The PDK used here is IHP SG13G2 with a modified .lib file: the timing, capacitance and power values were changed, while the .lef, .gds and wire RC files are unchanged. All results below are for the modified .lib, and differ from what the original PDK gives.

[src/rtl/pwm_fade_ctrl_pkg.sv]
// Shared types for the PWM fade sequencer: command codes, FSM states, widths.
package pwm_fade_ctrl_pkg;

    localparam int unsigned DEF_N = 4;
    localparam int unsigned CNT_W = 8;

    typedef enum logic [1:0] {
        CMD_OFF     = 2'b00,
        CMD_SET     = 2'b01,
        CMD_FADE    = 2'b10,
        CMD_BREATHE = 2'b11
    } cmd_mode_e;

    typedef enum logic [2:0] {
        ST_OFF,
        ST_FIXED,
        ST_FADE_UP,
        ST_FADE_DN,
        ST_BR_UP,
        ST_BR_HOLD_HI,
        ST_BR_DN,
        ST_BR_HOLD_LO
    } state_e;

    function automatic logic is_busy(input state_e s);
        return !((s == ST_OFF) || (s == ST_FIXED));
    endfunction

    function automatic logic is_fade(input state_e s);
        return (s == ST_FADE_UP) || (s == ST_FADE_DN);
    endfunction

    function automatic logic is_hold(input state_e s);
        return (s == ST_BR_HOLD_HI) || (s == ST_BR_HOLD_LO);
    endfunction

endpackage

[src/rtl/pwm_fade_ctrl_if.sv]
// Single-beat command channel (valid/ready) into the fade sequencer.
interface pwm_fade_ctrl_if #(
    parameter int unsigned N = pwm_fade_ctrl_pkg::DEF_N
) ();
    import pwm_fade_ctrl_pkg::*;

    logic           cmd_valid;
    logic           cmd_ready;
    cmd_mode_e      cmd_mode;
    logic [N-1:0]   cmd_level;

    modport master (output cmd_valid, output cmd_mode, output cmd_level, input cmd_ready);
    modport slave  (input cmd_valid, input cmd_mode, input cmd_level, output cmd_ready);

endinterface

[src/rtl/pwm_fade_ctrl_frame_div.sv]
// Frame-tick divider shared by step and hold timing; tc fires on the tick that wraps the count.
module pwm_fade_ctrl_frame_div
    import pwm_fade_ctrl_pkg::*;
(
    input  logic             clock_i,
    input  logic             reset_i,
    input  logic             clear_i,
    input  logic             tick_i,
    input  logic [CNT_W-1:0] period_i,
    output logic             tc_c_o
);

    logic [CNT_W-1:0] cnt_q, cnt_d;

    assign tc_c_o = tick_i && (cnt_q == (period_i - CNT_W'(1)));

    always_comb begin
        cnt_d = cnt_q;
        if (clear_i) begin
            cnt_d = '0;
        end else if (tc_c_o) begin
            cnt_d = '0;
        end else if (tick_i) begin
            cnt_d = cnt_q + CNT_W'(1);
        end
    end

    always_ff @(posedge clock_i) begin
        if (reset_i) begin
            cnt_q <= '0;
        end else begin
            cnt_q <= cnt_d;
        end
    end

endmodule

[src/rtl/pwm_fade_ctrl.sv]
// Duty sequencer for the PWM LED dimmer: off/set/fade/breathe, duty updated only on frame ticks.
module pwm_fade_ctrl
    import pwm_fade_ctrl_pkg::*;
#(
    parameter int unsigned N           = DEF_N,
    parameter int unsigned STEP_FRAMES = 4,
    parameter int unsigned HOLD_FRAMES = 8
) (
    input  logic            clock_i,
    input  logic            reset_i,
    input  logic            frame_tick_i,
    pwm_fade_ctrl_if.slave  cmd,
    output logic [N-1:0]    duty_o,
    output logic            busy_o,
    output logic            done_o
);

    localparam logic [N-1:0]     DUTY_MAX = {N{1'b1}};
    localparam logic [CNT_W-1:0] STEP_P   = CNT_W'(STEP_FRAMES);
    localparam logic [CNT_W-1:0] HOLD_P   = CNT_W'(HOLD_FRAMES);
    // Zero dwell skips the hold states entirely.
    localparam state_e TOP_NEXT = (HOLD_FRAMES == 0) ? ST_BR_DN : ST_BR_HOLD_HI;
    localparam state_e BOT_NEXT = (HOLD_FRAMES == 0) ? ST_BR_UP : ST_BR_HOLD_LO;

    state_e           state_q, state_d;
    logic [N-1:0]     duty_q, duty_d;
    logic [N-1:0]     tgt_q, tgt_d;
    logic [N-1:0]     plevel_q, plevel_d;
    cmd_mode_e        pmode_q, pmode_d;
    logic             pend_q, pend_d;
    logic             ready_q, ready_d;
    logic             busy_q, busy_d;
    logic             done_q, done_d;

    logic             accept;
    logic             apply;
    logic             tc;
    logic             div_clear;
    cmd_mode_e        amode;
    logic [N-1:0]     alevel;
    logic [N-1:0]     duty_inc;
    logic [N-1:0]     duty_dec;
    logic [CNT_W-1:0] div_period;

    assign accept     = cmd.cmd_valid && ready_q;
    assign duty_inc   = (duty_q == DUTY_MAX) ? duty_q : duty_q + N'(1);
    assign duty_dec   = (duty_q == '0) ? duty_q : duty_q - N'(1);
    assign div_period = is_hold(state_q) ? HOLD_P : STEP_P;
    assign div_clear  = apply || (state_d != state_q) || !is_busy(state_q);

    pwm_fade_ctrl_frame_div u_frame_div (
        .clock_i  (clock_i),
        .reset_i  (reset_i),
        .clear_i  (div_clear),
        .tick_i   (frame_tick_i),
        .period_i (div_period),
        .tc_c_o   (tc)
    );

    // Next-state: an applying command overrides any step due on the same tick.
    always_comb begin
        state_d  = state_q;
        duty_d   = duty_q;
        tgt_d    = tgt_q;
        pend_d   = pend_q;
        pmode_d  = pmode_q;
        plevel_d = plevel_q;
        done_d   = 1'b0;
        apply    = 1'b0;
        amode    = pmode_q;
        alevel   = plevel_q;

        if (accept) begin
            pend_d   = 1'b1;
            pmode_d  = cmd.cmd_mode;
            plevel_d = cmd.cmd_level;
        end

        if (frame_tick_i && (pend_q || accept)) begin
            apply = 1'b1;
            if (!pend_q) begin
                amode  = cmd.cmd_mode;
                alevel = cmd.cmd_level;
            end
        end

        if (apply) begin
            pend_d = 1'b0;
            case (amode)
                CMD_OFF: begin
                    state_d = ST_OFF;
                    duty_d  = '0;
                end
                CMD_SET: begin
                    state_d = ST_FIXED;
                    duty_d  = alevel;
                end
                CMD_FADE: begin
                    tgt_d = alevel;
                    if (alevel > duty_q) begin
                        state_d = ST_FADE_UP;
                    end else if (alevel < duty_q) begin
                        state_d = ST_FADE_DN;
                    end else begin
                        state_d = ST_FIXED;
                        done_d  = 1'b1;
                    end
                end
                CMD_BREATHE: begin
                    tgt_d = alevel;
                    if (alevel == '0) begin
                        state_d = ST_FIXED;
                        duty_d  = '0;
                    end else if (duty_q >= alevel) begin
                        state_d = TOP_NEXT;
                        duty_d  = alevel;
                    end else begin
                        state_d = ST_BR_UP;
                    end
                end
                default: ;
            endcase
        end else if (tc) begin
            case (state_q)
                ST_FADE_UP: begin
                    duty_d = duty_inc;
                    if (duty_inc >= tgt_q) begin
                        state_d = ST_FIXED;
                        done_d  = 1'b1;
                    end
                end
                ST_FADE_DN: begin
                    duty_d = duty_dec;
                    if (duty_dec <= tgt_q) begin
                        state_d = ST_FIXED;
                        done_d  = 1'b1;
                    end
                end
                ST_BR_UP: begin
                    duty_d = duty_inc;
                    if (duty_inc >= tgt_q) begin
                        state_d = TOP_NEXT;
                    end
                end
                ST_BR_HOLD_HI: state_d = ST_BR_DN;
                ST_BR_DN: begin
                    duty_d = duty_dec;
                    if (duty_dec == '0) begin
                        state_d = BOT_NEXT;
                    end
                end
                ST_BR_HOLD_LO: state_d = ST_BR_UP;
                default: ;
            endcase
        end

        ready_d = !pend_d && !is_fade(state_d);
        busy_d  = is_busy(state_d);
    end

    always_ff @(posedge clock_i) begin
        if (reset_i) begin
            state_q  <= ST_OFF;
            duty_q   <= '0;
            tgt_q    <= '0;
            pend_q   <= 1'b0;
            pmode_q  <= CMD_OFF;
            plevel_q <= '0;
            ready_q  <= 1'b1;
            busy_q   <= 1'b0;
            done_q   <= 1'b0;
        end else begin
            state_q  <= state_d;
            duty_q   <= duty_d;
            tgt_q    <= tgt_d;
            pend_q   <= pend_d;
            pmode_q  <= pmode_d;
            plevel_q <= plevel_d;
            ready_q  <= ready_d;
            busy_q   <= busy_d;
            done_q   <= done_d;
        end
    end

    assign cmd.cmd_ready = ready_q;
    assign duty_o        = duty_q;
    assign busy_o        = busy_q;
    assign done_o        = done_q;

endmodule
[src/flat_wrapper.sv]
// flat-port wrapper written by rule: the top's interface ports become plain ports
module pwm_fade_ctrl_flat import pwm_fade_ctrl_pkg::*;
#(
    parameter int unsigned N           = DEF_N,
    parameter int unsigned STEP_FRAMES = 4,
    parameter int unsigned HOLD_FRAMES = 8
)
  (clock_i, reset_i, frame_tick_i, duty_o, busy_o, done_o, cmd_cmd_valid, cmd_cmd_mode, cmd_cmd_level, cmd_cmd_ready);
  pwm_fade_ctrl_if #(.N(N)) cmd_i ();
  input  logic clock_i;
  input  logic reset_i;
  input  logic frame_tick_i;
  output logic [N-1:0] duty_o;
  output logic busy_o;
  output logic done_o;
  input wire logic [$bits(cmd_i.cmd_valid)-1:0] cmd_cmd_valid;
  input wire logic [$bits(cmd_i.cmd_mode)-1:0] cmd_cmd_mode;
  input wire logic [$bits(cmd_i.cmd_level)-1:0] cmd_cmd_level;
  output wire logic [$bits(cmd_i.cmd_ready)-1:0] cmd_cmd_ready;
  assign cmd_i.cmd_valid = cmd_cmd_valid;
  assign cmd_i.cmd_mode = cmd_cmd_mode;
  assign cmd_i.cmd_level = cmd_cmd_level;
  assign cmd_cmd_ready = cmd_i.cmd_ready;
  pwm_fade_ctrl #(.N(N), .STEP_FRAMES(STEP_FRAMES), .HOLD_FRAMES(HOLD_FRAMES)) u_core (.clock_i(clock_i), .reset_i(reset_i), .frame_tick_i(frame_tick_i), .cmd(cmd_i), .duty_o(duty_o), .busy_o(busy_o), .done_o(done_o));
endmodule
[config.mk]
export PLATFORM = ihp-sg13g2
export DESIGN_NAME = pwm_fade_ctrl_flat
export DESIGN_NICKNAME = d
export VERILOG_FILES = /design/src/rtl/pwm_fade_ctrl_pkg.sv /design/src/rtl/pwm_fade_ctrl_if.sv /design/src/rtl/pwm_fade_ctrl_frame_div.sv /design/src/rtl/pwm_fade_ctrl.sv /design/src/flat_wrapper.sv
export SDC_FILE = /design/constraint.sdc
export NUM_CORES = 1
export LEC_CHECK = 0
export BUFFER_PORTS_ARGS = -buffer_cell sg13g2_buf_4
export CELL_PAD_IN_SITES_DETAIL_PLACEMENT = 0
export CELL_PAD_IN_SITES_GLOBAL_PLACEMENT = 2
export CORE_ASPECT_RATIO = 0.7
export CORE_MARGIN = 17
export CORE_UTILIZATION = 42
export CTS_CLUSTER_DIAMETER = 200
export DETAILED_ROUTE_END_ITERATION = 10
export LIB_FILES = /design/modified/sg13g2_stdcell_typ_1p20V_25C.lib
export PLACE_DENSITY_LB_ADDON = 0.3
export SYNTH_ARGS = -nofsm -noshare
export SYNTH_HDL_FRONTEND = slang
export SYNTH_SLANG_ARGS = --single-unit
[constraint.sdc]
create_clock -name clock_i -period 3.95 [get_ports clock_i]
set_input_delay 0.1975 -clock clock_i [delete_from_list [all_inputs] [get_ports clock_i]]
set_output_delay 0.1975 -clock clock_i [all_outputs]
set_load 0.005 [all_outputs]
[ihp-sg13g2_excerpts/config.mk]
# Some lines of ihp-sg13g2/config.mk
# The design's config.mk overrides what is set with ?=.
export DONT_USE_CELLS += \
sg13g2_lgcp_1 \
sg13g2_sighold \
sg13g2_slgcp_1 \
sg13g2_dfrbp_2
export IO_PLACER_V ?= Metal2
export IO_PLACER_H ?= Metal3
export MIN_ROUTING_LAYER    ?= Metal2
export MAX_ROUTING_LAYER    ?= Metal5
[ihp-sg13g2_excerpts/tech.lef]
# Some lines of ihp-sg13g2/lef/sg13g2_tech.lef
LAYER Metal1
  TYPE ROUTING ;
  DIRECTION HORIZONTAL ;
  PITCH 0.42 ;
  WIDTH 0.16 ;
END Metal1
LAYER Metal2
  TYPE ROUTING ;
  DIRECTION VERTICAL ;
  PITCH 0.48 ;
  WIDTH 0.20 ;
END Metal2
LAYER Metal3
  TYPE ROUTING ;
  DIRECTION HORIZONTAL ;
  PITCH 0.42 ;
  WIDTH 0.20 ;
END Metal3
LAYER Metal4
  TYPE ROUTING ;
  DIRECTION VERTICAL ;
  PITCH 0.48 ;
  WIDTH 0.20 ;
END Metal4
LAYER Metal5
  TYPE ROUTING ;
  DIRECTION HORIZONTAL ;
  PITCH 0.42 ;
  WIDTH 0.20 ;
END Metal5
# Some lines of ihp-sg13g2/lef/sg13g2_stdcell.lef
SITE CoreSite
  CLASS CORE ;
  SIZE 0.48 BY 3.78 ;
END CoreSite
[ihp-sg13g2_excerpts/setRC.tcl]
# Some lines of ihp-sg13g2/setRC.tcl
# Resistance in kohm and capacitance in pF, per um of wire. Final timing uses extracted values instead.
set_layer_rc -layer Metal2 -resistance 2.53519E-03 -capacitance 1.69121E-04
set_layer_rc -layer Metal3 -resistance 1.54329E-03 -capacitance 1.82832E-04
set_layer_rc -layer Metal4 -resistance 6.31424E-04 -capacitance 1.66454E-04
set_layer_rc -layer Metal5 -resistance 6.84051E-04 -capacitance 8.57431E-05
set_wire_rc -signal -resistance 2.07259E-03 -capacitance 1.73072E-04
set_wire_rc -clock -resistance 2.48603E-03 -capacitance 1.44812E-04
[ihp-sg13g2_excerpts/modified/cells.lib]
/* modified .lib (not the original values) */
/* An excerpt, not the whole library; the values are the modified ones that the flow read. Cells:
   for some kinds of gate, the type with the most total area after synthesis (run 1). It also covers
   part of the worst setup path after synthesis (run 1). Some of that path's arcs have their delay
   table, with only the index points near the path's slews and loads. Where several tables fit an
   arc's edges, the slowest sets its delay; tables that set no delay on this path are left out. The
   other tables are samples, cut to their first index points. Other cells, attributes and tables are
   omitted. */
/* /design/modified/sg13g2_stdcell_typ_1p20V_25C.lib (modified) */
library (sg13g2_stdcell_typ_1p20V_25C) {
  delay_model : table_lookup;
  capacitive_load_unit (1,pf);
  leakage_power_unit : "1pW";
  time_unit : "1ns";
  voltage_unit : "1V";
  nom_voltage : 1.2;
  power_lut_template (POWER_7x7ds1) {
    variable_1 : input_transition_time;
    variable_2 : total_output_net_capacitance;
  }
  lu_table_template (TIMING_DELAY_7x7ds1) {
    variable_1 : input_net_transition;
    variable_2 : total_output_net_capacitance;
  }
  power_lut_template (passive_POWER_7x1ds1) {
    variable_1 : input_transition_time;
  }
  cell (sg13g2_a21oi_1) {
    area : 9.072;
    cell_leakage_power : 84.713;
    pin (Y) {
      direction : "output";
      function : "!((A1*A2)+B1)";
      max_capacitance : 0.3;
      internal_power () {
        related_pin : "B1";
        rise_power (POWER_7x7ds1) {
          index_1 ("0.0186, 0.0966, 0.174");
          index_2 ("0.001, 0.0234");
          values ( \
            "0.00121263, 0.00145457", \
            "0.00118049, 0.00132001", \
            "0.00126376, 0.00127861" \
          );
        }
      }
    }
    pin (A1) {
      direction : "input";
      capacitance : 0.0030742;
    }
    pin (A2) {
      direction : "input";
      capacitance : 0.00311048;
    }
    pin (B1) {
      direction : "input";
      capacitance : 0.00293586;
    }
  }
  cell (sg13g2_a221oi_1) {
    area : 14.5152;
    pin (Y) {
      direction : "output";
      function : "!((A1*A2)+(B1*B2)+C1)";
      max_capacitance : 0.3;
      timing () {
        related_pin : "A2";
        timing_sense : negative_unate;
        timing_type : combinational;
        when : "(A1 * B1 * !B2 * !C1)";
        cell_rise (TIMING_DELAY_7x7ds1) {
          index_1 ("0.0186, 0.0966");
          index_2 ("0.001, 0.0234");
          values ( \
            "0.135228, 0.362838", \
            "0.169732, 0.398775" \
          );
        }
      }
    }
    pin (A1) {
      direction : "input";
      capacitance : 0.00302588;
    }
    pin (A2) {
      direction : "input";
      capacitance : 0.00306252;
    }
    pin (B1) {
      direction : "input";
      capacitance : 0.00298302;
    }
    pin (B2) {
      direction : "input";
      capacitance : 0.003081;
    }
    pin (C1) {
      direction : "input";
      capacitance : 0.00291302;
    }
  }
  cell (sg13g2_and2_1) {
    area : 9.072;
    cell_leakage_power : 118.345;
    pin (X) {
      direction : "output";
      function : "(A*B)";
      max_capacitance : 0.3;
    }
    pin (A) {
      direction : "input";
      capacitance : 0.00269511;
    }
    pin (B) {
      direction : "input";
      capacitance : 0.00268829;
    }
  }
  cell (sg13g2_and4_1) {
    area : 14.5152;
    pin (X) {
      direction : "output";
      function : "(A*B*C*D)";
      max_capacitance : 0.3;
      timing () {
        related_pin : "B";
        timing_sense : positive_unate;
        timing_type : combinational;
        cell_rise (TIMING_DELAY_7x7ds1) {
          index_1 ("0.0186, 0.0966");
          index_2 ("0.001, 0.0234, 0.039");
          values ( \
            "0.191375, 0.316196, 0.383645", \
            "0.235569, 0.360818, 0.428974" \
          );
        }
      }
    }
    pin (A) {
      direction : "input";
      capacitance : 0.00251196;
    }
    pin (B) {
      direction : "input";
      capacitance : 0.00264554;
    }
    pin (C) {
      direction : "input";
      capacitance : 0.00264066;
    }
    pin (D) {
      direction : "input";
      capacitance : 0.0026491;
    }
  }
  cell (sg13g2_buf_1) {
    area : 7.2576;
    cell_leakage_power : 52.9522;
    pin (X) {
      direction : "output";
      function : "A";
      max_capacitance : 0.3;
      timing () {
        related_pin : "A";
        timing_sense : positive_unate;
        timing_type : combinational;
        cell_rise (TIMING_DELAY_7x7ds1) {
          index_1 ("0.0186, 0.0966");
          index_2 ("0.001, 0.0234, 0.039");
          values ( \
            "0.054671, 0.126847, 0.17478", \
            "0.0912717, 0.164151, 0.212163" \
          );
        }
      }
    }
    pin (A) {
      direction : "input";
      capacitance : 0.00289714;
    }
  }
  cell (sg13g2_dfrbpq_1) {
    area : 48.9888;
    cell_leakage_power : 260.363;
    pin (Q) {
      direction : "output";
      function : "IQ";
      max_capacitance : 0.3;
      timing () {
        related_pin : "CLK";
        timing_sense : non_unate;
        timing_type : rising_edge;
        cell_fall (TIMING_DELAY_7x7ds1) {
          index_1 ("0.0186, 0.0966");
          index_2 ("0.0234, 0.039");
          values ( \
            "0.267671, 0.311976", \
            "0.315972, 0.360452" \
          );
        }
      }
    }
    pin (CLK) {
      direction : "input";
      capacitance : 0.00340671;
      internal_power () {
        rise_power (passive_POWER_7x1ds1) {
          index_1 ("0.0186, 0.0966, 0.174");
          values ( \
            "0.00662808, 0.0063963, 0.00641214" \
          );
        }
      }
    }
    pin (D) {
      direction : "input";
      capacitance : 0.00174613;
    }
    pin (RESET_B) {
      direction : "input";
      capacitance : 0.00625659;
    }
    ff (IQ,IQN) {
      clear : "RESET_B'";
      clocked_on : "CLK";
      next_state : "D";
    }
  }
  cell (sg13g2_inv_1) {
    area : 5.4432;
    cell_leakage_power : 57.3329;
    pin (Y) {
      direction : "output";
      function : "!(A)";
      max_capacitance : 0.3;
      timing () {
        related_pin : "A";
        timing_sense : negative_unate;
        timing_type : combinational;
        cell_rise (TIMING_DELAY_7x7ds1) {
          index_1 ("0.0186, 0.0966, 0.174");
          index_2 ("0.001, 0.0234, 0.039");
          values ( \
            "0.0246776, 0.101876, 0.153764", \
            "0.0478001, 0.152855, 0.20681", \
            "0.0593512, 0.193236, 0.253484" \
          );
        }
      }
    }
    pin (A) {
      direction : "input";
      capacitance : 0.00312552;
    }
  }
  cell (sg13g2_mux2_1) {
    area : 18.144;
    cell_leakage_power : 137.95;
    pin (X) {
      direction : "output";
      function : "(!S*A0)+(S*A1)";
      max_capacitance : 0.3;
      timing () {
        related_pin : "S";
        timing_sense : negative_unate;
        timing_type : combinational;
        when : "(A0 * !A1)";
        cell_rise (TIMING_DELAY_7x7ds1) {
          index_1 ("0.0966, 0.174, 0.3294");
          index_2 ("0.001, 0.0234, 0.039");
          values ( \
            "0.178636, 0.261851, 0.314287", \
            "0.203488, 0.286672, 0.339013", \
            "0.238762, 0.322022, 0.374438" \
          );
        }
      }
    }
    pin (A0) {
      direction : "input";
      capacitance : 0.00280836;
    }
    pin (A1) {
      direction : "input";
      capacitance : 0.00291346;
    }
    pin (S) {
      direction : "input";
      capacitance : 0.00510081;
    }
  }
  cell (sg13g2_nand2_1) {
    area : 7.2576;
    cell_leakage_power : 43.0602;
    pin (Y) {
      direction : "output";
      function : "!(A*B)";
      max_capacitance : 0.3;
    }
    pin (A) {
      direction : "input";
      capacitance : 0.00285707;
    }
    pin (B) {
      direction : "input";
      capacitance : 0.00294834;
    }
  }
  cell (sg13g2_nand2_2) {
    area : 10.8864;
    pin (Y) {
      direction : "output";
      function : "!(A*B)";
      max_capacitance : 0.6;
      timing () {
        related_pin : "B";
        timing_sense : negative_unate;
        timing_type : combinational;
        cell_fall (TIMING_DELAY_7x7ds1) {
          index_1 ("0.174, 0.3294");
          index_2 ("0.001, 0.0468");
          values ( \
            "0.0820425, 0.233975", \
            "0.101428, 0.294061" \
          );
        }
      }
    }
    pin (A) {
      direction : "input";
      capacitance : 0.0055357;
    }
    pin (B) {
      direction : "input";
      capacitance : 0.005656;
    }
  }
  cell (sg13g2_nor2_1) {
    area : 7.2576;
    cell_leakage_power : 79.6066;
    pin (Y) {
      direction : "output";
      function : "!(A+B)";
      max_capacitance : 0.3;
      internal_power () {
        related_pin : "B";
        rise_power (POWER_7x7ds1) {
          index_1 ("0.0186, 0.0966, 0.174");
          index_2 ("0.001, 0.0234, 0.039");
          values ( \
            "0.00118087, 0.00140174, 0.00140306", \
            "0.00113677, 0.00126783, 0.00128661", \
            "0.00121823, 0.00125614, 0.0012662" \
          );
        }
      }
    }
    pin (A) {
      direction : "input";
      capacitance : 0.00407451;
    }
    pin (B) {
      direction : "input";
      capacitance : 0.00391154;
    }
  }
  cell (sg13g2_nor2b_2) {
    area : 12.7008;
    pin (Y) {
      direction : "output";
      function : "!(A+!B_N)";
      max_capacitance : 0.6;
      timing () {
        related_pin : "A";
        timing_sense : negative_unate;
        timing_type : combinational;
        cell_rise (TIMING_DELAY_7x7ds1) {
          index_1 ("0.0186, 0.0966, 0.174");
          index_2 ("0.001, 0.0468");
          values ( \
            "0.0451612, 0.245369", \
            "0.0754188, 0.297297", \
            "0.0907037, 0.346658" \
          );
        }
      }
    }
    pin (A) {
      direction : "input";
      capacitance : 0.00760001;
    }
    pin (B_N) {
      direction : "input";
      capacitance : 0.00359183;
    }
  }
  cell (sg13g2_o21ai_1) {
    area : 9.072;
    cell_leakage_power : 69.652;
    pin (Y) {
      direction : "output";
      function : "!((A1+A2)*B1)";
      max_capacitance : 0.3;
      timing () {
        related_pin : "A1";
        timing_sense : negative_unate;
        timing_type : combinational;
        cell_rise (TIMING_DELAY_7x7ds1) {
          index_1 ("0.0186, 0.0966");
          index_2 ("0.001, 0.0234, 0.039");
          values ( \
            "0.0715204, 0.239281, 0.354153", \
            "0.102023, 0.273954, 0.389129" \
          );
        }
      }
    }
    pin (A1) {
      direction : "input";
      capacitance : 0.00367499;
    }
    pin (A2) {
      direction : "input";
      capacitance : 0.00364125;
    }
    pin (B1) {
      direction : "input";
      capacitance : 0.0034985;
    }
  }
  cell (sg13g2_or3_1) {
    area : 12.7008;
    cell_leakage_power : 121.923;
    pin (X) {
      direction : "output";
      function : "(A+B+C)";
      max_capacitance : 0.3;
      timing () {
        related_pin : "A";
        timing_sense : positive_unate;
        timing_type : combinational;
        cell_rise (TIMING_DELAY_7x7ds1) {
          index_1 ("0.0186, 0.0966");
          index_2 ("0.001, 0.0234");
          values ( \
            "0.0794044, 0.162602", \
            "0.129694, 0.213377" \
          );
        }
      }
    }
    pin (A) {
      direction : "input";
      capacitance : 0.00282771;
    }
    pin (B) {
      direction : "input";
      capacitance : 0.00275512;
    }
    pin (C) {
      direction : "input";
      capacitance : 0.00261936;
    }
  }
  cell (sg13g2_tiehi) {
    area : 7.2576;
    cell_leakage_power : 59.8081;
    pin (L_HI) {
      direction : "output";
      function : "1";
    }
  }
  cell (sg13g2_xnor2_1) {
    area : 14.5152;
    cell_leakage_power : 132.442;
    pin (Y) {
      direction : "output";
      function : "!(A^B)";
      max_capacitance : 0.3;
      timing () {
        related_pin : "A";
        timing_sense : non_unate;
        timing_type : combinational;
        cell_rise (TIMING_DELAY_7x7ds1) {
          index_1 ("0.0186, 0.0966, 0.174");
          index_2 ("0.001, 0.0234, 0.039");
          values ( \
            "0.0533082, 0.182687, 0.27082", \
            "0.080299, 0.214211, 0.302701", \
            "0.0970663, 0.24144, 0.330694" \
          );
        }
      }
    }
    pin (A) {
      direction : "input";
      capacitance : 0.00747698;
    }
    pin (B) {
      direction : "input";
      capacitance : 0.00676745;
    }
  }
}
Results with the modified .lib:
# The excerpt's cells in the synthesized netlist (run 1)
[synth_cells_by_type]
columns = ["lib_cell", "n", "total_area_um2"]
rows = [
  ["dfrbpq_1", 29, 1420.7],
  ["a21oi_1", 28, 254.0],
  ["nor2_1", 30, 217.7],
  ["nand2_1", 29, 210.5],
  ["mux2_1", 11, 199.6],
  ["o21ai_1", 20, 181.4],
  ["xnor2_1", 10, 145.2],
  ["a221oi_1", 9, 130.6],
  ["buf_1", 13, 94.3],
  ["and2_1", 8, 72.6],
  ["or3_1", 4, 50.8],
  ["inv_1", 9, 49.0],
  ["and4_1", 3, 43.5],
  ["nor2b_2", 1, 12.7],
  ["nand2_2", 1, 10.9],
  ["tiehi", 1, 7.3],
  ["types not in the excerpt (15)", 84, 867.1],
  ["total", 290, 3967.9],
]

# Slew, load and delay along the worst setup path after synthesis (run 1)
# No wires, ideal clock.
[synth_path_start]
path_type = "reg2reg"
launch_clock_arrival_ns = 0.0000
[synth_arcs]
columns = ["lib_cell", "arc", "edges", "in_slew_ns", "fanout", "load_cap_pF", "arc_delay_ns", "t_out_ns"]
rows = [
  ["dfrbpq_1", "CLK to Q", "rise to fall", 0.0000, 9, 0.0334, 0.2845, 0.2845],
  ["nor2b_2", "A to Y", "fall to rise", 0.1388, 8, 0.0272, 0.2214, 0.5060],
  ["nand2_2", "B to Y", "rise to fall", 0.2091, 6, 0.0282, 0.1819, 0.6879],
  ["mux2_1", "S to X", "fall to rise", 0.1318, 2, 0.0058, 0.2076, 0.8955],
  ["and4_1", "B to X", "rise to rise", 0.0528, 3, 0.0112, 0.2678, 1.1633],
  ["a21oi_2", "B1 to Y", "rise to fall", 0.1067, 2, 0.0057, 0.0564, 1.2197],
  ["a221oi_1", "A2 to Y", "fall to rise", 0.0507, 4, 0.0206, 0.3490, 1.5687],
  ["mux2_1", "S to X", "rise to fall", 0.3670, 1, 0.0018, 0.2777, 1.8464],
]
[synth_capture]
arrival_ns = 1.8464
t_required_ns = 3.7900
slack_ns = 1.9437

Results with the modified .lib:
==> impl_summary.txt, run 1 <==
----------------------------------------------------
[Synthesis]
  Number of synthesis warnings ... 1
  Number of instances in the synthesized netlist ... 290
  Sequential-to-total area share from yosys stat ... 0.358
  Post-Synthesis Cell Area ... 3970 um2
  Count of unique library cells instantiated by Yosys ... 31
  Register bit count reported by yosys ... 29
  Synthesized area per cell ... 13.7 um2

[Clocking]
  Clock tree from TritonCTS ... done
  Hold buffer count at cts ... 0
  Cts bufs inserted ... 9
  Post-CTS resize count ... 0
  Cell chosen for the clock root ... buf_4
  Sink Count ... 29
  Number of buffers added for setup after CTS ... 0
  Clock insertion delay at the later pin of the skew report ... 0.27 ns
  Post-CTS clock slew at the launch and capture registers of the worst setup and hold paths ... 0.04 ns
  Largest buffer count on any clock path ... 2
  # H-tree levels ... 3

[GRT]
  Pin count of the biggest net entering global routing ... 9
  GRT Total Usage ... 0.0652
  Global-route wire length before repair ... 12900 um
  Total global routing overflow ... 0
  Number of global-route vias before repair ... 2146
  Initial antenna violation count ... 0

[Timing]
  Maximum clock skew at final layout ... 0.00628 ns
  Portion of the clock cycle consumed by the worst path in the final layout ... 0.616
  Worst Tran Pin Value ... 0.501 ns
  Peak clock frequency supported by timing ... 411 MHz
  Min Clock Period, post-route ... 2.43 ns
  Hold violation count in the final report ... 0
  Pins over their fanout limit ... 0
  Final setup TNS ... 0 ns
  Max-slew violation count ... 0
  RSZ-0062 raised after global routing ... false
  Final setup violation count ... 0
  Normalized max-slew margin ... 0.800

[Pwr]
  Power dissipated by switching net loads ... 151 uW
  Int Pwr ... 323 uW
  Static Leakage ... 289 nW
  Clk network pwr share ... 0.286
  Total chip power ... 474 uW
  Share of total power consumed by net switching ... 0.318
  Power density over cell area ... 103 nW/um2
  Combinational group share of total power ... 0.180
  Sequential share of power ... 0.534
  Largest voltage drop on the vdd net ... 0.000984 V

[Final layout]
  Syn-to-layout area delta ... 15.9%
  Fraction of final layout cells with drive strength greater than 1 ... 0.0940
  Antenna diodes ... 0
  Final net count ... 360

[Routing]
  Violation count after the first detailed-routing iteration ... 142
  Number of nets with antenna violations after routing ... 0
  Metal4 Wirelength ... 89 um
  Final routed DRC violation total ... 0
  WL Metal2 ... 3920 um
  Number of detailed-routing iterations run before antenna repair ... 4
  Mean routed wirelength per cell ... 23.1 um
  Drt via density ... 6.06
  Number of vias in the routed layout ... 2127
  Sum of Metal3 wire segment lengths after detailed routing ... 4100 um
  Total wire length after detailed routing ... 8110 um

[Worst setup path]
  Crit path arrival time ... 2.54 ns
  Critical path endpoint category ... flip-flop
  Nature of the critical path startpoint ... flip-flop
  Worst Setup Path Type ... flip-flop to flip-flop
  Data required time at the worst endpoint ... 4.06 ns
  Critical-path maximum fanout ... 8

[Floorplan]
  Die height ... 115 um
  Die area ... 17300 um2
  Initial Utilization ... 0.432
  Tapcells ... 0
  Chip Width ... 150 um
  Placeable core region ... 9180 um2
  Ports placed on the boundary ... 17
  FP Rows ... 21

[Job]
  Max-Cap Viols ... 0

[Place]
  Final GP Congestion ... 0.472
  Number of buffer cells added on primary ports ... 16
  Detailed Place HPWL ... 6520 um

[Status]
  Status ... finished, final reports clean

[Min path]
  Worst Hold Class ... input pin to flip-flop

----------------------------------------------------
==> metal layers <==
layer,up-vias,share of wire,track usage
Metal1,1137,-,-
Metal4,0,0.011,0
Metal2,972,0.48,0.141
Metal5,-,0,0
Metal3,18,0.51,0.121
==> through the flow <==
| stage | cell area [um2] | utilization | instances | hold WS [ns] | setup slack (ns) |
|---|---|---|---|---|---|
| floorplan | 4170 | - | 318 | 0.330 | 1.94 |
| global placement | 4440 | 0.484 | 339 | 0.400 | 1.64 |
| detailed placement | 4440 | 0.484 | 339 | 0.397 | 1.54 |
| CTS | 4600 | 0.501 | 351 | 0.112 | 1.53 |
| global route | 4600 | 0.501 | 351 | 0.107 | 1.40 |
| finish | 4600 | 0.501 | 351 | 0.121 | 1.52 |
==> power groups by stage <==
stage | Clock [mW] | Sequential (mW) | Combinational (mW)
after floorplan | 0 | 0.255 | 0.0591
after global placement | 0 | 0.257 | 0.0837
final | 0.136 | 0.254 | 0.0853
after CTS | 0.139 | 0.254 | 0.0845
after detailed placement | 0 | 0.257 | 0.0841
after global routing | 0.155 | 0.255 | 0.0954
==> cells in the mapped netlist <==
| cell type | number | area (um2) |
|---|---|---|
| nor3_2 | 1 | 16.3 |
| nor2b_1 | 14 | 127 |
| nand2_1 | 29 | 210 |
| or4_1 | 2 | 29.0 |
| nor3_1 | 8 | 72.6 |
| nor2_1 | 30 | 218 |
| nor4_1 | 4 | 43.5 |
| dfrbpq_1 | 29 | 1420 |
| xnor2_1 | 10 | 145 |
| nand4_1 | 6 | 65.3 |
| buf_1 | 13 | 94.3 |
| nand2_2 | 1 | 10.9 |
| nand2b_1 | 11 | 99.8 |
| a221oi_1 | 9 | 131 |
| a21oi_1 | 28 | 254 |
| a21o_1 | 6 | 76.2 |
| or3_1 | 4 | 50.8 |
| and3_2 | 1 | 12.7 |
| xor2_1 | 5 | 72.6 |
| mux2_1 | 11 | 200 |
| a22oi_1 | 4 | 43.4 |
| o21ai_1 | 20 | 181 |
| nor2b_2 | 1 | 12.7 |
| tiehi | 1 | 7.26 |
| and4_1 | 3 | 43.5 |
| and2_1 | 8 | 72.6 |
| a21oi_2 | 1 | 14.5 |
| or2_1 | 4 | 36.3 |
| and3_1 | 1 | 12.7 |
| nand3_1 | 16 | 145 |
| inv_1 | 9 | 49.0 |
==> critical path, cell delays in order, from the launching register on <==
cell and delay, ns:
dfrbpq_1 0.27, and2_1 0.30, buf_1 0.21, nand2_2 0.18, mux2_1 0.23, and4_1 0.30, a21oi_2 0.07, a221oi_1 0.43
mux2_1 0.30
==> final timing paths <==
| path | end | from | cells after the start | slack [ns] |
|---|---|---|---|---|
| setup / recovery | u_core.duty_o[1] | u_core.cmd.cmd_ready | 8 | 1.52 |
| setup reg to reg | u_core.duty_o[1] | u_core.cmd.cmd_ready | 8 | 1.52 |
| hold reg to reg | u_core.pmode_q[1] | u_core.pmode_q[1] | 2 | 0.42 |
| hold / removal | u_core.state_q[1] | reset_i | 2 | 0.12 |
==> layout make-up <==
type	count	area, um2
clock buffer	12	158
fill	557	4580
inverter	9	49.0
multi-input combinational	238	2400
sequential	29	1420
tie	29	210
timing repair buffer	34	363
==> registers in the layout, summed over array words and instances (netlist names) <==
name                      cells
u_core.state_q                3
u_core.pmode_q                2
u_core.u_frame_div.cnt_q      8
u_core.done_o                 1
u_core.pend_q                 1
u_core.cmd.cmd_ready          1
u_core.duty_o                 4
u_core.tgt_q                  4
u_core.busy_o                 1
u_core.plevel_q               4
==> layout by cell type (no fill, tap or decap), types with 14 or more instances in the layout <==
master and n:
nand2_1 29, tiehi 29, buf_1 18, a21oi_1 28, nor2b_1 14, buf_4 25, nand3_1 16, o21ai_1 20
dfrbpq_1 29, nor2_1 30
==> cell families after synthesis <==
| kind of cell | synth area share |
|---|---|
| buf+inv | 0.0361 |
| simple gates | 0.322 |
| compound gates | 0.176 |
| flops | 0.358 |
| mux | 0.0503 |
| other cells | 0.00183 |
| xor+xnor | 0.0549 |
Note: power is estimated with default switching activity, not from simulation.
==> inputs of run 2 (changes only) <==
--- a/config.mk
+++ b/config.mk
@@ -10,7 +10,7 @@
 export CELL_PAD_IN_SITES_GLOBAL_PLACEMENT = 2
 export CORE_ASPECT_RATIO = 0.7
 export CORE_MARGIN = 17
-export CORE_UTILIZATION = 42
+export CORE_UTILIZATION = 39
 export CTS_CLUSTER_DIAMETER = 200
 export DETAILED_ROUTE_END_ITERATION = 10
 export LIB_FILES = /design/modified/sg13g2_stdcell_typ_1p20V_25C.lib
==> constraint.sdc (replaced) <==
create_clock -name clock_i -period 2.3 [get_ports clock_i]
set_input_delay 0.115 -clock clock_i [delete_from_list [all_inputs] [get_ports clock_i]]
set_output_delay 0.115 -clock clock_i [all_outputs]
set_load 0.005 [all_outputs]
Results with the modified .lib:
==> impl_summary.txt, run 2 (synthesized netlist as in run 1, its figures left out) <==
----------------------------------------------------
[Status]
  Status ... finished, final reports clean (unchanged)

[Routing]
  Number of nets with antenna violations after routing ... 0 (unchanged)
  Drt via density ... 6.12 (was 6.06)
  Number of vias in the routed layout ... 2203 (was 2127)
  Number of detailed-routing iterations run before antenna repair ... 4 (unchanged)
  Final routed DRC violation total ... 0 (unchanged)
  Total wire length after detailed routing ... 8320 um (was 8110 um)
  Mean routed wirelength per cell ... 23.1 um (about the same)
  Violation count after the first detailed-routing iteration ... 123 (was 142)

[Final layout]
  Most frequent cells in the layout ... nor2_1 (30), nand2_1 (29), dfrbpq_1 (29), tiehi (29), a21oi_1 (28) (unchanged)
  Syn-to-layout area delta ... 17.5% (was 15.9%)
  Most frequent standard cell in the layout excluding fill and tap cells ... nor2_1 (unchanged)
  Number of fillers in the final layout ... 598 (was 557)
  Final net count ... 369 (was 360)
  Antenna diodes ... 0 (unchanged)
  Combined flip-flop and latch cell area ... 1420 um2 (unchanged)
  Fraction of final layout cells with drive strength greater than 1 ... 0.0917 (was 0.0940)
  Multi-input logic area ... 2400 um2 (unchanged)
  Core occupancy in the finished layout ... 0.490 (was 0.501)
  Largest register FFs ... 8 (unchanged)
  Top reg by flops ... u_core.u_frame_div.cnt_q (unchanged)

[Clocking]
  Cts bufs inserted ... 9 (unchanged)
  Hold buffer count at cts ... 0 (unchanged)
  # H-tree levels ... 3 (unchanged)
  Clock insertion delay at the later pin of the skew report ... 0.26 ns (was 0.27 ns)
  Cell chosen for the clock root ... buf_4 (unchanged)
  Post-CTS resize count ... 0 (unchanged)
  Largest buffer count on any clock path ... 2 (unchanged)
  Post-CTS clock slew at the launch and capture registers of the worst setup and hold paths ... 0.05 ns (was 0.04 ns)
  Sink Count ... 29 (unchanged)
  Clock tree from TritonCTS ... done (unchanged)
  Number of buffers added for setup after CTS ... 0 (unchanged)

[Pwr]
  Largest voltage drop on the vdd net ... 0.00406 V (was 0.000984 V)
  Total chip power ... 823 uW (was 474 uW)
  Static Leakage ... 302 nW (was 289 nW)
  Power density over cell area ... 177 nW/um2 (was 103 nW/um2)

[Timing]
  Peak clock frequency supported by timing ... 473 MHz (was 411 MHz)
  Maximum clock skew at final layout ... 0.00671 ns (was 0.00628 ns)
  RSZ-0062 raised after global routing ... false (unchanged)
  Min Clock Period, post-route ... 2.11 ns (was 2.43 ns)
  Portion of the clock cycle consumed by the worst path in the final layout ... 0.919 (was 0.616)
  Final setup violation count ... 0 (unchanged)
  Final setup TNS ... 0 ns (unchanged)
  Pins over their fanout limit ... 0 (unchanged)
  Normalized max-slew margin ... 0.802 (was 0.800)
  Max-slew violation count ... 0 (unchanged)
  Hold violation count in the final report ... 0 (unchanged)
  Worst Tran Pin Value ... 0.496 ns (was 0.501 ns)

[Worst setup path]
  Crit path arrival time ... 2.22 ns (was 2.54 ns)
  Worst Setup Path Type ... flip-flop to flip-flop (unchanged)
  Data required time at the worst endpoint ... 2.41 ns (was 4.06 ns)
  Critical-path maximum fanout ... 8 (unchanged)
  Critical path endpoint category ... flip-flop (unchanged)
  Nature of the critical path startpoint ... flip-flop (unchanged)

[Place]
  Final GP Congestion ... 0.473 (was 0.472)
  Detailed Place HPWL ... 6550 um (was 6520 um)
  Number of buffer cells added on primary ports ... 16 (unchanged)

[GRT]
  GRT Total Usage ... 0.0648 (was 0.0652)
  Initial antenna violation count ... 0 (unchanged)
  Number of global-route vias before repair ... 2255 (was 2146)
  Total global routing overflow ... 0 (unchanged)
  Global-route wire length before repair ... 13500 um (was 12900 um)
  Pin count of the biggest net entering global routing ... 9 (unchanged)

[Floorplan]
  Placeable core region ... 9530 um2 (was 9180 um2)
  Ports placed on the boundary ... 17 (unchanged)
  FP Rows ... 21 (unchanged)
  Die area ... 18300 um2 (was 17300 um2)
  Chip Width ... 155 um (was 150 um)
  Initial Utilization ... 0.417 (was 0.432)
  Tapcells ... 0 (unchanged)
  Die height ... 118 um (was 115 um)

[Job]
  Max-Cap Viols ... 0 (unchanged)

[Min path]
  Worst Hold Class ... input pin to flip-flop (unchanged)

----------------------------------------------------
## run 2: cell count changes in the layout (fill, tap and decap cells not counted)
| cell | delta |
|---|---|
| buf_1 | +9 |
## run 2: metal layers
layer | up-vias | global-route usage | routed length [um]
Metal5 | - | 0 | 3
Metal4 | 2 | 0 | 178
Metal3 | 50 | 0.119 | 4190
Metal2 | 992 | 0.143 | 3950
Metal1 | 1159 | - | -
## run 2: cell type report
type	instances	share of cell area
clock buffer	12	0.0339
inverter	9	0.0105
multi-input combinational	238	0.514
sequential	29	0.305
tie	29	0.0451
timing repair buffer	43	0.0918
## run 2: stage by stage
stage                     std cells  cell area (um2)  hold WS (ns)  setup slack (ns)
after global routing            360             4660        0.0299           0.00688
after global placement          348             4510         0.336             0.285
final                           360             4660        0.0591             0.187
after detailed placement        348             4510         0.335             0.199
after CTS                       360             4660        0.0419             0.173
after floorplan                 318             4170         0.248             0.294
## run 2: power by group
group          switching (mW)  internal [mW]  total (mW)
sequential             0.0149          0.421       0.436
clock                   0.149         0.0871       0.237
combinational           0.102         0.0486       0.151
total                   0.267          0.556       0.823
## run 2: worst max-delay path, cell delays in order (launching register included)
cell and delay [ns]:
dfrbpq_1 0.26, and2_1 0.30, a22oi_1 0.17, nor3_2 0.21, and4_1 0.34, a21oi_2 0.07, a221oi_1 0.20, buf_1 0.19
mux2_1 0.23
## run 2: worst paths after layout
| kind | depth (start not counted) | startpoint | slack [ns] | end |
|---|---|---|---|---|
| setup / recovery | 8 | u_core.cmd.cmd_ready | 0.19 | u_core.duty_o[1] |
| hold / removal | 2 | reset_i | 0.06 | u_core.state_q[0] |
| setup reg to reg | 8 | u_core.cmd.cmd_ready | 0.19 | u_core.duty_o[1] |
| hold reg to reg | 2 | u_core.pmode_q[1] | 0.43 | u_core.pmode_q[1] |
==> inputs of run 3 (changes only) <==
--- a/config.mk
+++ b/config.mk
@@ -9,7 +9,6 @@
 export CELL_PAD_IN_SITES_DETAIL_PLACEMENT = 0
 export CELL_PAD_IN_SITES_GLOBAL_PLACEMENT = 2
 export CORE_ASPECT_RATIO = 0.7
-export CORE_MARGIN = 17
 export CORE_UTILIZATION = 39
 export CTS_CLUSTER_DIAMETER = 200
 export DETAILED_ROUTE_END_ITERATION = 10
==> constraint.sdc (replaced) <==
create_clock -name clock_i -period 2.3 [get_ports clock_i]
set_input_delay 0.115 -clock clock_i [delete_from_list [all_inputs] [get_ports clock_i]]
set_output_delay 0.115 -clock clock_i [all_outputs]
set_load 0.05 [all_outputs]
Results with the modified .lib:
==> impl_summary.txt, run 3 (synthesized netlist as in run 1, its figures left out) <==
----------------------------------------------------
[Final layout]
  Syn-to-layout area delta ... 17.5% (unchanged)
  Core occupancy in the finished layout ... 0.490 (unchanged)
  Top reg by flops ... u_core.u_frame_div.cnt_q (unchanged)
  Fraction of final layout cells with drive strength greater than 1 ... 0.0917 (unchanged)
  Antenna diodes ... 0 (unchanged)
  Combined flip-flop and latch cell area ... 1420 um2 (unchanged)
  Most frequent standard cell in the layout excluding fill and tap cells ... nor2_1 (unchanged)
  Final net count ... 369 (unchanged)
  Number of fillers in the final layout ... 598 (unchanged)
  Most frequent cells in the layout ... nor2_1 (30), nand2_1 (29), dfrbpq_1 (29), tiehi (29), a21oi_1 (28) (unchanged)
  Multi-input logic area ... 2400 um2 (unchanged)
  Largest register FFs ... 8 (unchanged)

[Pwr]
  Power density over cell area ... 179 nW/um2 (was 177 nW/um2)
  Static Leakage ... 304 nW (was 302 nW)
  Largest voltage drop on the vdd net ... 0.00301 V (was 0.00406 V)
  Total chip power ... 832 uW (was 823 uW)

[Place]
  Post-place setup slack ... 0.192 ns (was 0.199 ns)
  Final GP Congestion ... 0.467 (was 0.473)
  Number of buffer cells added on primary ports ... 16 (unchanged)
  Detailed Place HPWL ... 6530 um (was 6550 um)

[Floorplan]
  FP Rows ... 21 (unchanged)
  Ports placed on the boundary ... 17 (unchanged)
  Chip Width ... 156 um (was 155 um)
  Die area ... 18600 um2 (was 18300 um2)
  Die height ... 119 um (was 118 um)
  Placeable core region ... 9530 um2 (unchanged)
  Initial Utilization ... 0.417 (unchanged)
  Tapcells ... 0 (unchanged)

[Clocking]
  Clock insertion delay at the later pin of the skew report ... 0.27 ns (was 0.26 ns)
  Cell chosen for the clock root ... buf_4 (unchanged)
  Number of buffers added for setup after CTS ... 0 (unchanged)
  # H-tree levels ... 3 (unchanged)
  Post-CTS clock slew at the launch and capture registers of the worst setup and hold paths ... 0.05 ns (about the same)
  Hold buffer count at cts ... 0 (unchanged)
  Largest buffer count on any clock path ... 2 (unchanged)
  Cts bufs inserted ... 9 (unchanged)
  Post-CTS resize count ... 0 (unchanged)
  Sink Count ... 29 (unchanged)
  Clock tree from TritonCTS ... done (unchanged)

[Timing]
  Maximum clock skew at final layout ... 0.00542 ns (was 0.00671 ns)
  Peak clock frequency supported by timing ... 464 MHz (was 473 MHz)
  Hold Slack ... 0.0574 ns (was 0.0591 ns)
  RSZ-0062 raised after global routing ... false (unchanged)
  Crit path setup slack, layout ... 0.146 ns (was 0.187 ns)
  Normalized max-slew margin ... 0.799 (was 0.802)
  Portion of the clock cycle consumed by the worst path in the final layout ... 0.937 (was 0.919)
  Pins over their fanout limit ... 0 (unchanged)
  Worst Tran Pin Value ... 0.504 ns (was 0.496 ns)
  Final setup violation count ... 0 (unchanged)
  Hold violation count in the final report ... 0 (unchanged)
  Min Clock Period, post-route ... 2.15 ns (was 2.11 ns)
  Max-slew violation count ... 0 (unchanged)
  Final setup TNS ... 0 ns (unchanged)

[Min path]
  Capture endpoint of the worst hold path ... u_core.state_q[0] (unchanged)
  Worst Hold Class ... input pin to flip-flop (unchanged)
  Worst hold stages ... 2 (unchanged)
  Launch instance of the worst min-delay path ... reset_i (unchanged)

[GRT]
  Total global routing overflow ... 0 (unchanged)
  Pin count of the biggest net entering global routing ... 9 (unchanged)
  Global-route wire length before repair ... 13400 um (was 13500 um)
  Metal4 track demand over resource in global routing ... 0 (unchanged)
  GR peak layer ... Metal2 (unchanged)
  Initial antenna violation count ... 0 (unchanged)
  Grt Metal3 use ... 0.119 (about the same)
  Metal2 usage in global routing ... 0.144 (was 0.143)
  GRT Total Usage ... 0.0651 (was 0.0648)
  Number of global-route vias before repair ... 2292 (was 2255)

[Worst setup path]
  Startpoint of the worst register-to-register path ... u_core.cmd.cmd_ready (unchanged)
  Worst Setup Path Type ... flip-flop to flip-flop (unchanged)
  Worst-case register-to-register setup slack ... 0.15 ns (was 0.19 ns)
  Critical-path maximum fanout ... 8 (unchanged)
  Data required time at the worst endpoint ... 2.42 ns (was 2.41 ns)
  Endpoint of the lowest-slack register-to-register path ... u_core.duty_o[2] (was u_core.duty_o[1])
  Crit-path most repeated cell ... and4_1
  Critical-path cell list ... nand2_1, o21ai_1, and4_1, and4_1, a21oi_2, a221oi_1, buf_1, mux2_1 (was and2_1, a22oi_1, nor3_2, and4_1, a21oi_2, a221oi_1, buf_1, mux2_1)
  Slowest cell on crit path ... and4_1 (unchanged)
  Crit path arrival time ... 2.27 ns (was 2.22 ns)
  Nature of the critical path startpoint ... flip-flop (unchanged)
  Worst Reg2Reg Path Length in Cells ... 8 (unchanged)
  Critical path endpoint category ... flip-flop (unchanged)
  Crit-path max cell delay ... 0.33 ns (was 0.34 ns)

[Routing]
  Violation count after the first detailed-routing iteration ... 129 (was 123)
  Number of nets with antenna violations after routing ... 0 (unchanged)
  Mean routed wirelength per cell ... 23.2 um (was 23.1 um)
  Final routed DRC violation total ... 0 (unchanged)
  Number of vias in the routed layout ... 2172 (was 2203)
  Total wire length after detailed routing ... 8360 um (was 8320 um)
  Drt via density ... 6.03 (was 6.12)
  Number of detailed-routing iterations run before antenna repair ... 4 (unchanged)

[Status]
  Status ... finished, final reports clean (unchanged)

[Job]
  Max-Cap Viols ... 0 (unchanged)

----------------------------------------------------
-- run 3: where the power goes --
group / switching [mW] / total [mW] / internal (mW)
sequential: 0.0152 / 0.436 / 0.421
clock: 0.149 / 0.236 / 0.0871
combinational: 0.111 / 0.160 / 0.0487
total: 0.276 / 0.832 / 0.557
-- run 3: final cells by class --
type / instances / share of cell area
clock buffer: 12 / 0.0339
sequential: 29 / 0.305
multi-input combinational: 238 / 0.514
timing repair buffer: 43 / 0.0918
tie: 29 / 0.0451
inverter: 9 / 0.0105
-- run 3: how the worst max path moves through the flow --
| stage | cells past startpoint | slack (ns) | end | from |
|---|---|---|---|---|
| after floorplan | 8 | 0.05 | u_core.duty_o[1] | u_core.cmd.cmd_ready |
| after global placement | 8 | 0.28 | u_core.duty_o[2] | u_core.cmd.cmd_ready |
| after CTS | 8 | 0.17 | u_core.duty_o[2] | u_core.cmd.cmd_ready |
| after global routing | 8 | 0.04 | u_core.duty_o[2] | u_core.cmd.cmd_ready |
| final | 8 | 0.15 | u_core.duty_o[2] | u_core.cmd.cmd_ready |
| after detailed placement | 8 | 0.19 | u_core.duty_o[2] | u_core.cmd.cmd_ready |
-- run 3: critical path: cells and delay by family, from the launching register on --
family          cells  cell delay [ns]
simple gates        3             0.87
compound gates      3             0.45
flops               1             0.26
mux                 1             0.23
buf+inv             1             0.20
-- run 3: metal layers --
metal	wire (um)	share of wire
Metal2	4060	0.49
Metal3	4160	0.50
Metal4	142	0.017
Metal5	2	0.00024
-- run 3: per-stage QoR --
| step | std cells | instance area, um2 |
|---|---|---|
| 2_1_floorplan | 318 | 4170 |
| 4_1_cts | 360 | 4660 |
| 6_report | 360 | 4660 |
| 3_5_place_dp | 348 | 4510 |
| 5_1_grt | 360 | 4660 |
| 3_3_place_gp | 348 | 4510 |
